## src/rtl/n8_controller_reader.sv

```systemverilog
// N8 controller reader: polls the pad with a latch/clock/data transaction and
// publishes a registered, active-high button word plus exclusive left/right levels.
module n8_controller_reader #(
  parameter int CLK_DIV     = 300,
  parameter int POLL_PERIOD = 833_333
) (
  input  logic       clk,
  input  logic       reset,
  input  logic       ctrl_data,
  output logic       ctrl_latch,
  output logic       ctrl_clk,
  output logic [7:0] buttons,
  output logic       left,
  output logic       right,
  output logic       valid
);

  localparam int PW  = (POLL_PERIOD > 1) ? $clog2(POLL_PERIOD) : 1;
  localparam int PHW = $clog2(2 * CLK_DIV);

  typedef enum logic [2:0] {IDLE, LATCH, LOW, HIGH, DONE} state_t;

  typedef struct packed {
    logic [7:0] buttons;
    logic       left;
    logic       right;
  } report_t;

  state_t         state;
  logic [PW-1:0]  poll_cnt;
  logic [PHW-1:0] phase;
  logic [2:0]     bit_idx;
  logic [7:0]     shift;
  logic [7:0]     sample_word;
  logic [1:0]     sync_ff;
  logic           sync_data;
  logic           wrap;
  logic           last_latch;
  logic           last_half;
  report_t        rpt;

  assign sync_data  = sync_ff[1];
  assign wrap       = (poll_cnt == PW'(POLL_PERIOD - 1));
  assign last_latch = (phase == PHW'(2 * CLK_DIV - 1));
  assign last_half  = (phase == PHW'(CLK_DIV - 1));

  assign buttons = rpt.buttons;
  assign left    = rpt.left;
  assign right   = rpt.right;

  // Resets to "not pressed" so a floating/absent pad never reads as pressed.
  always_ff @(posedge clk or posedge reset) begin
    if (reset) sync_ff <= 2'b11;
    else       sync_ff <= {sync_ff[0], ctrl_data};
  end

  always_ff @(posedge clk or posedge reset) begin
    if (reset)     poll_cnt <= '0;
    else if (wrap) poll_cnt <= '0;
    else           poll_cnt <= poll_cnt + PW'(1);
  end

  // Shift word with the bit being sampled this cycle already merged in.
  always_comb begin
    sample_word          = shift;
    sample_word[bit_idx] = ~sync_data;
  end

  // Outputs are assigned alongside the state transition so that they track
  // the state they decode; the final word and valid land on entry to DONE,
  // making valid high for exactly the DONE cycle.
  always_ff @(posedge clk or posedge reset) begin
    if (reset) begin
      state      <= IDLE;
      phase      <= '0;
      bit_idx    <= '0;
      shift      <= '0;
      rpt        <= '0;
      valid      <= 1'b0;
      ctrl_latch <= 1'b0;
      ctrl_clk   <= 1'b0;
    end else begin
      valid <= 1'b0;
      case (state)
        IDLE: begin
          phase <= '0;
          if (wrap) begin
            state      <= LATCH;
            ctrl_latch <= 1'b1;
          end
        end
        LATCH: begin
          if (last_latch) begin
            phase      <= '0;
            bit_idx    <= '0;
            state      <= LOW;
            ctrl_latch <= 1'b0;
          end else begin
            phase <= phase + PHW'(1);
          end
        end
        LOW: begin
          if (last_half) begin
            phase <= '0;
            shift <= sample_word;
            if (bit_idx == 3'd7) begin
              state       <= DONE;
              rpt.buttons <= sample_word;
              rpt.left    <= sample_word[6] & ~sample_word[7];
              rpt.right   <= sample_word[7] & ~sample_word[6];
              valid       <= 1'b1;
            end else begin
              state    <= HIGH;
              ctrl_clk <= 1'b1;
            end
          end else begin
            phase <= phase + PHW'(1);
          end
        end
        HIGH: begin
          if (last_half) begin
            phase    <= '0;
            bit_idx  <= bit_idx + 3'd1;
            state    <= LOW;
            ctrl_clk <= 1'b0;
          end else begin
            phase <= phase + PHW'(1);
          end
        end
        DONE: begin
          state <= IDLE;
        end
        default: begin
          state      <= IDLE;
          ctrl_latch <= 1'b0;
          ctrl_clk   <= 1'b0;
        end
      endcase
    end
  end

endmodule
```

## config.mk

```make
export PLATFORM = asap7
export DESIGN_NAME = n8_controller_reader
export DESIGN_NICKNAME = d
export VERILOG_FILES = /design/src/rtl/n8_controller_reader.sv
export SDC_FILE = /design/constraint.sdc
export NUM_CORES = 1
export LEC_CHECK = 0
export BUFFER_PORTS_ARGS = -buffer_cell BUFx2_ASAP7_75t_R
export CAP_MARGIN = 20
export CORE_UTILIZATION = 35
export CORNER = BC
export DETAILED_ROUTE_END_ITERATION = 6
export SYNTH_ARGS = -nofsm -noshare
export SYNTH_HDL_FRONTEND = slang
export SYNTH_SLANG_ARGS = --single-unit
```

## constraint.sdc

```tcl
# times in ps, capacitances in fF
create_clock -name clk -period 241 [get_ports clk]
set_clock_uncertainty 5 [all_clocks]
set_input_delay 24.1 -clock clk [delete_from_list [all_inputs] [get_ports clk]]
set_output_delay 24.1 -clock clk [all_outputs]
set_load 5 [all_outputs]
```

==> metrics.cfg, run 1 <==
[status]
outcome=finished, final reports clean

[sta]
min_period_ps=221
fmax_ghz=4.52
hold_violations=0
worst_slew_pin_slew_ps=69.1
rsz0062_at_grt=false
tns_ps=0
slew_violations=0
slew_headroom=0.784
layout_setup_ws_ps=19.9
period_share=0.917
setup_violations=0

[pwr]
power.total_uw=526
p_leak_nw=27.1
power_density_nw_per_um2=9820
vdd_ir_drop_max_v=0.00249

[routing]
drt-wirelength-per-cell_microns=1.60
route.vias.total=2987
drc=0
wirelength_microns=763
drtIter0Drc=78
routed_via_density=6.25
drt_pass1_iterations=3
postRouteAntennaNets=0

[synth]
async_flop_share=1.00
yosys.area_share.adder=0.00288
synth_compound_gate_area_share=0.167
synthCells=304
ys_types=38
syn_area_sq_um=45.6
synth_xor_area_frac=0.0355
synth_area_per_cell_sq_um=0.150
synthFlopType=DFFASRHQNx1
synth_comb_area_leader=simple AND/OR/NAND/NOR gates
synth-seq-cells=58
synth-simple-area-share=0.247
yosysSeqAreaShare=0.482
synth.yosys.warnings=1

[worst_setup_path]
crit_chain=AND4x1, AND5x2, NOR3x2, OA211x2, AO221x1
cp-start-kind=flop
critical_path_class=flop to flop
cp_top_family=simple AND/OR/NAND/NOR gates
critical_path_required_ps=277
critical_path_arrival_ps=257
slowest_stage=DFFASRHQNx1
worst-r2r-setup-slack_ps=20
worst-path-max-fanout=14
critPathCaptureType=flop
crit_buf_inv=0
slowest_delay_ps=53

[floorplanning]
die_h_microns=13.4
die_area_sq_um=180
rows=41
die_w_microns=13.4
num_io_pins=16
start_util=0.363
core_area_sq_um=126

[final_layout]
fin_nets=395
drive_gt1_frac=0.280
area_delta_synth_final_pct=17.5
fillCellCount=656
final_cell_area_sq_um=53.6
antenna_cells=0
instances_no_fill=478

[global_route]
grt_pass1_wl_microns=1300
grt.overflow.total=0
grtUsageTotal=0.0571
grt_start_max_net_pins=36
grt_pass1_vias=2784

[cts]
clkTransAtPathRegs_ps=14
cts_tree=done
worstSkewPairLatency_ps=46
cts_made_buffers=9
cts_setup_buffers=0
clock-sinks=58
cts_max_path_buffers=2
cts_max_level=3
cts_root_buf=BUFx4

[hold_path]
min_path_type=input pin to async pin

[placement]
place_hpwl_microns=546
pre_cts_slack_ps=22.8
placed_cells=459
io_buffer_count=15
placed_area_sq_um=51.5
gp_congestion=0.507

[flow_run]
max_cap_violations=0

## routing by layer
| metal | global-route usage | vias to the layer above | part of all wire | wire length, microns |
|---|---|---|---|---|
| M5 | 0.0282 | 0 | 0.034 | 26 |
| M2 | 0.133 | 1703 | 0.43 | 328 |
| M3 | 0.104 | 97 | 0.48 | 365 |
| M4 | 0.0194 | 23 | 0.056 | 43 |
| M7 | 0 | - | 0 | 0 |
| M1 | - | 1164 | - | - |
| M6 | 0 | 0 | 0 | 0 |
## flip-flops by register name, indices dropped and copies added (netlist names)
register / cells
poll_cnt: 20
bit_idx: 3
state: 3
ctrl_clk: 1
buttons: 8
sync_ff: 2
phase: 10
ctrl_latch: 1
shift: 7
right: 1
left: 1
valid: 1
## path summary, 6_finish.rpt
check                                startpoint                     end  depth (start not counted)
setup / recovery           phase[4]$_DFFE_PP0P_    phase[1]$_DFFE_PP0P_                          5
hold / removal                            reset  poll_cnt[17]$_DFF_PP0_                          4
setup reg to reg           phase[4]$_DFFE_PP0P_    phase[1]$_DFFE_PP0P_                          5
hold reg to reg            sync_ff[0]$_DFF_PP1_    sync_ff[1]$_DFF_PP1_                          1
max in group asynchronous                 reset    sync_ff[1]$_DFF_PP1_                          4
min in group clk                      ctrl_data    sync_ff[0]$_DFF_PP1_                          4
## power by group
| group | switching [mW] | total (mW) | internal [mW] |
|---|---|---|---|
| clock | 0.130 | 0.300 | 0.170 |
| combinational | 0.0166 | 0.0198 | 0.00315 |
| sequential | 0.00101 | 0.206 | 0.205 |
## worst register-to-register path, delay by kind of cell (launching register included)
family | cells | stage delay, ps
AOI/OAI and AO/OA | 2 | 52
DFF | 1 | 53
and+or+nand+nor | 3 | 107
## layout by cell type, fill, tap and decap left out, types with 2 or more instances in the layout
| cell type | netlist | final |
|---|---|---|
| NAND2x1 | 19 | 19 |
| XOR2x2 | 8 | 8 |
| DFFASRHQNx1 | 58 | 58 |
| OR5x1 | 2 | 2 |
| NOR2x1 | 14 | 14 |
| AND5x1 | 2 | 2 |
| AOI21x1 | 5 | 5 |
| OR3x1 | 16 | 16 |
| AND4x1 | 6 | 6 |
| AND2x2 | 11 | 11 |
| NAND3x1 | 3 | 3 |
| NAND2x2 | 2 | 2 |
| OR2x2 | 4 | 4 |
| BUFx8 | 0 | 4 |
| BUFx4 | 0 | 9 |
| AO221x1 | 3 | 3 |
| BUFx3 | 4 | 14 |
| BUFx2 | 5 | 20 |
| OA21x2 | 23 | 23 |
| OAI21x1 | 9 | 9 |
| OA211x2 | 6 | 6 |
| AND3x1 | 17 | 17 |
| TIEHIx1 | 1 | 58 |
| OR4x1 | 13 | 13 |
| AO21x1 | 22 | 22 |
| INVx1 | 33 | 33 |
## cell families (layout without fill, tap and decap cells)
| kind of cell | count (synthesis) | in the layout |
|---|---|---|
| and+or+nand+nor | 114 | 114 |
| AOI/OAI and AO/OA | 72 | 72 |
| DFF | 58 | 58 |
| buffers and inverters | 48 | 83 |
| xor gates and xnor gates | 10 | 10 |
| adders and majority gates | 1 | 1 |
| other | 1 | 58 |
## per-stage QoR
step           utilization  hold WS [ps]
6_report             0.427          2.15
3_3_place_gp         0.410          20.2
4_1_cts              0.427          3.16
3_5_place_dp         0.410          20.2
5_1_grt              0.427         0.929
2_1_floorplan            -          9.13
## cell type report
class                      count  area [sq um]  share of cell area
clock buffer                  14          1.69              0.0316
clock inverter                 1        0.0875             0.00163
inverter                      34          1.50              0.0280
multi-input combinational    197          20.6               0.385
sequential                    58          22.0               0.411
tap                           82          2.39              0.0447
tie                           58          2.54              0.0474
timing repair buffer          34          2.76              0.0515
## timing repair
action,CTS,global route
hold buffers,4,0
gates resized for setup,0,0
endpoints found under the hold margin,58,0
## Yosys cell counts (2+ instances only)
library cell  count  share of area
BUFx3             4         0.0077
OR5x1             2         0.0051
AND5x1            2         0.0051
NAND3x1           3          0.011
OA211x2           6          0.015
NAND2x2           2         0.0064
OR3x1            16          0.031
AO21x1           22          0.042
XOR2x2            8          0.028
OR4x1            13          0.029
DFFASRHQNx1      58           0.48
AND2x2           11          0.021
AO221x1           3         0.0096
AND4x1            6          0.013
AND3x1           17          0.033
OR2x2             4         0.0077
BUFx2             5         0.0080
BUFx6f            5          0.016
AOI21x1           5          0.013
NOR2x1           14          0.027
NAND2x1          19          0.036
INVx1            33          0.032
OAI21x1           9          0.023
OA21x2           23          0.052
No activity file was read; power rests on OpenSTA's default activity.
==> run 2, diff against run 1 <==
--- a/config.mk
+++ b/config.mk
@@ -10,4 +10,5 @@
 export CORE_UTILIZATION = 35
 export CORNER = BC
+export CTS_CLUSTER_SIZE = 24
 export DETAILED_ROUTE_END_ITERATION = 6
 export SYNTH_ARGS = -nofsm -noshare
==> constraint.sdc (replaced) <==
# times in ps, capacitances in fF
create_clock -name clk -period 241 [get_ports clk]
set_clock_uncertainty 5 [all_clocks]
set_input_delay 12.05 -clock clk [delete_from_list [all_inputs] [get_ports clk]]
set_output_delay 12.05 -clock clk [all_outputs]
set_load 5 [all_outputs]
==> run 2 against run 1 <==
  * Non-clock buffer count up 2
  * Clock-buffer cell count unchanged
  * Power up 1.1%
  * Final area up 0.30%
  * Highest routed layer unchanged
==> metrics.cfg, run 2 (synthesis gave the netlist of run 1 again) <==
[pwr]
p_leak_nw=27.3
vdd_ir_drop_max_v=0.00237
power_density_nw_per_um2=9900

[sta]
worst_slew_pin_slew_ps=123
period_share=0.922
hold_violations=0
fmax_ghz=4.50
min_period_ps=222
slew_headroom=0.617
setup_violations=0
tns_ps=0
holdWs_ps=0.0764
slew_violations=0
rsz0062_at_grt=false

[routing]
drtIter0Drc=110
wl_m2_microns=347
m3_length_microns=378
wirelength_microns=785
route.m4.wl_microns=39
postRouteAntennaNets=0
routed_via_density=6.30
drt-wirelength-per-cell_microns=1.64
drt_pass1_iterations=4
drc=0
route.vias.total=3023

[floorplanning]
core_area_sq_um=126
die_h_microns=13.4
die_area_sq_um=180
rows=41
num_io_pins=16
die_w_microns=13.4
start_util=0.363

[final_layout]
instances_no_fill=480
layout_common_cells=58 x DFFASRHQNx1, 58 x TIEHIx1, 33 x INVx1
drive_gt1_frac=0.284
largest_register_ffs=20
area_delta_synth_final_pct=17.9
antenna_cells=0
fin_nets=397
reg.largest.list=poll_cnt x20, phase x10, buttons x8
post-route-util=0.428
fillCellCount=633
final_cell_area_sq_um=53.7
largest_register=poll_cnt

[worst_setup_path]
crit_chain=AND4x1, AND5x2, NOR3x2, OA211x2, AO221x1
critical_path_class=flop to flop
critPathCaptureType=flop
slowest_delay_ps=53
worst-r2r-setup-slack_ps=19
critical_path_arrival_ps=257
worst-path-max-fanout=14
critical_path_required_ps=276
cp-start-kind=flop
slowest_stage=DFFASRHQNx1

[cts]
clock-sinks=58
clkTransAtPathRegs_ps=15
cts_max_path_buffers=2
worstSkewPairLatency_ps=45
cts_made_buffers=9
cts-resized-gates=0
cts_root_buf=BUFx4
cts_tree=done
cts_max_level=3
hold_buffers=5
cts_setup_buffers=0

[status]
outcome=finished, final reports clean

[global_route]
grt_pass1_wl_microns=1300
grt_start_max_net_pins=25
grt.overflow.total=0
grt_pass1_vias=2831
grtUsageTotal=0.0566

[placement]
placed_cells=460
gp_congestion=0.527
io_buffer_count=15
place_hpwl_microns=564
placed_area_sq_um=51.6

[hold_path]
min_path_type=input pin to async pin

[flow_run]
max_cap_violations=0

## run 2: metal layers
layer	share of wire	vias up	track usage
M1	-	1168	-
M2	0.44	1742	0.134
M3	0.48	94	0.105
M4	0.050	19	0.0172
M5	0.025	0	0.0231
M6	0	0	0
M7	0	-	0
## run 2: layout make-up
class                      count  area [sq um]  share of cell area
sequential                    58          22.0               0.409
multi-input combinational    197          20.6               0.384
timing repair buffer          36          2.92              0.0543
tie                           58          2.54              0.0472
tap                           82          2.39              0.0445
clock buffer                  14          1.71              0.0318
inverter                      34          1.50              0.0280
clock inverter                 1        0.0729             0.00136
## run 2: critical path, delay by kind of cell, from the launching register on
kind,cells,cell delay [ps]
AND/OR/NAND/NOR,3,106
flip-flops,1,53
AO/OA/AOI/OAI,2,51
## run 2: worst paths after layout
check                                          start                     end  depth (start not counted)
worst max-delay path            phase[4]$_DFFE_PP0P_    phase[1]$_DFFE_PP0P_                          5
worst min-delay path                           reset  poll_cnt[16]$_DFF_PP0_                          3
worst max register to register  phase[4]$_DFFE_PP0P_    phase[1]$_DFFE_PP0P_                          5
worst min register to register  sync_ff[0]$_DFF_PP1_    sync_ff[1]$_DFF_PP1_                          1
max in group asynchronous                      reset    shift[1]$_DFFE_PP0P_                          4
min in group clk                           ctrl_data    sync_ff[0]$_DFF_PP1_                          5
## run 2: metrics by stage
stage | worst slack [ps] | power, mW
global placement | 25.8 | 0.230
detailed placement | 22.3 | 0.230
floorplan | 30.8 | 0.226
finish | 18.9 | 0.531
CTS | 19.2 | 0.536
global route | 13.9 | 0.550
## run 2: report_power, final
part / total [mW] / internal, mW / switching [mW]
logic: 0.0203 / 0.00350 / 0.0167
registers: 0.206 / 0.205 / 0.00103
clock network: 0.305 / 0.175 / 0.130
==> run 3, diff against run 2 <==
CORE_UTILIZATION = 45   (was 35)
==> run 3 against run 2 <==
  * Sequential share of layout area is 0.54 points higher
  * Combinational power is 2% lower
  * Critical path depth stayed put
  * Maximum frequency is 0.55% lower
  * Final area is 1.3% lower
  * Register-to-register slack hardly changed
  * Power is 13% lower
  * Sequential cell count stayed put
  * Highest routed layer unchanged
==> metrics.cfg, run 3 (synthesis gave the netlist of run 1 again) <==
[routing]
wirelength_microns=766
drtIter0Drc=108
drc=0
routed_via_density=6.50
postRouteAntennaNets=0
drt-wirelength-per-cell_microns=1.63
route.vias.total=3060
drt_pass1_iterations=4

[placement]
gp_congestion=0.559
place_hpwl_microns=535
io_buffer_count=15
placed_area_sq_um=51.2
pre_cts_slack_ps=22.0

[hold_path]
min_path_type=input pin to async pin

[worst_setup_path]
critical_path_required_ps=277
slowest_delay_ps=55
critical_path_arrival_ps=260
critical_path_class=flop to flop
worst-path-max-fanout=14
cp-start-kind=flop
crit_chain=AND4x1, AND5x2, NOR3x2, OA211x2, AO221x1
worst-r2r-setup-slack_ps=18
critPathCaptureType=flop
slowest_stage=DFFASRHQNx1

[pwr]
power_density_nw_per_um2=8760
p_leak_nw=26.8
vdd_ir_drop_max_v=0.00301
power.total_uw=464

[final_layout]
layout_common_cells=58 x DFFASRHQNx1, 58 x TIEHIx1, 33 x INVx1
antenna_cells=0
largest_register_ffs=20
largest_register=poll_cnt
final_cell_area_sq_um=53.0
area_delta_synth_final_pct=16.3
reg.largest.list=poll_cnt x20, phase x10, buttons x8
drive_gt1_frac=0.286
fin_nets=397

[floorplanning]
num_io_pins=16
die_w_microns=12.1
core_area_sq_um=97.1
die_h_microns=12.1
rows=36
start_util=0.469
die_area_sq_um=146

[sta]
worst_slew_pin_slew_ps=101
period_share=0.927
setup_violations=0
layout_setup_ws_ps=17.7
slew_violations=0
hold_violations=0
min_period_ps=223
fmax_ghz=4.48
slew_headroom=0.685
tns_ps=0
rsz0062_at_grt=false

[cts]
worstSkewPairLatency_ps=45
clock-sinks=58
cts_made_buffers=9
cts_root_buf=BUFx2
cts_tree=done
cts_max_path_buffers=2
cts_max_level=3
cts-resized-gates=0
clkTransAtPathRegs_ps=24

[flow_run]
max_cap_violations=0

[global_route]
grt.overflow.total=0
grt_start_max_net_pins=59
grtUsageTotal=0.0675
grt_pass1_wl_microns=1290
grt_pass1_vias=2880

[status]
outcome=finished, final reports clean

## run 3: where the power goes
group / internal [mW] / switching (mW)
clock: 0.101 / 0.139
sequential: 0.203 / 0.00104
combinational: 0.00328 / 0.0166
## run 3: critical path, delay by kind of cell, from the launching register on
kind | cells | cell delay (ps)
AO/OA/AOI/OAI | 2 | 50
flip-flops | 1 | 55
AND/OR/NAND/NOR | 3 | 108
## run 3: layer usage
| layer | global-route usage | up-vias | wire length, microns |
|---|---|---|---|
| M7 | 0 | - | 0 |
| M6 | 0 | 0 | 0 |
| M5 | 0.0188 | 0 | 16 |
| M4 | 0.0195 | 22 | 47 |
| M3 | 0.138 | 122 | 392 |
| M2 | 0.154 | 1748 | 308 |
| M1 | - | 1168 | - |
## run 3: metrics by stage
stage	hold slack [ps]	std cells	util
2_1_floorplan	-2.92	361	-
3_3_place_gp	8.24	449	0.527
3_5_place_dp	8.21	449	0.527
4_1_cts	4.07	471	0.546
5_1_grt	3.55	471	0.546
6_report	3.36	471	0.546
## run 3: final cells by class
type	count	area, sq um
clock buffer	12	1.08
clock inverter	4	0.306
fill	553	44.1
inverter	34	1.50
multi-input combinational	197	20.6
sequential	58	22.0
tap	72	2.10
tie	58	2.54
timing repair buffer	36	2.90
## run 3: final timing paths
kind                                      start               endpoint  depth (start not counted)
hold reg to reg            sync_ff[0]$_DFF_PP1_   sync_ff[1]$_DFF_PP1_                          1
hold / removal                            reset  poll_cnt[1]$_DFF_PP0_                          5
max in group asynchronous                 reset   phase[4]$_DFFE_PP0P_                          5
setup / recovery           phase[4]$_DFFE_PP0P_   phase[1]$_DFFE_PP0P_                          5
min in group clk                      ctrl_data   sync_ff[0]$_DFF_PP1_                          5
setup reg to reg           phase[4]$_DFFE_PP0P_   phase[1]$_DFFE_PP0P_                          5
## run 3: what timing repair did
item,CTS,global route
hold buffers,6,0
endpoints found under the hold margin,59,0
setup buffers,0,0
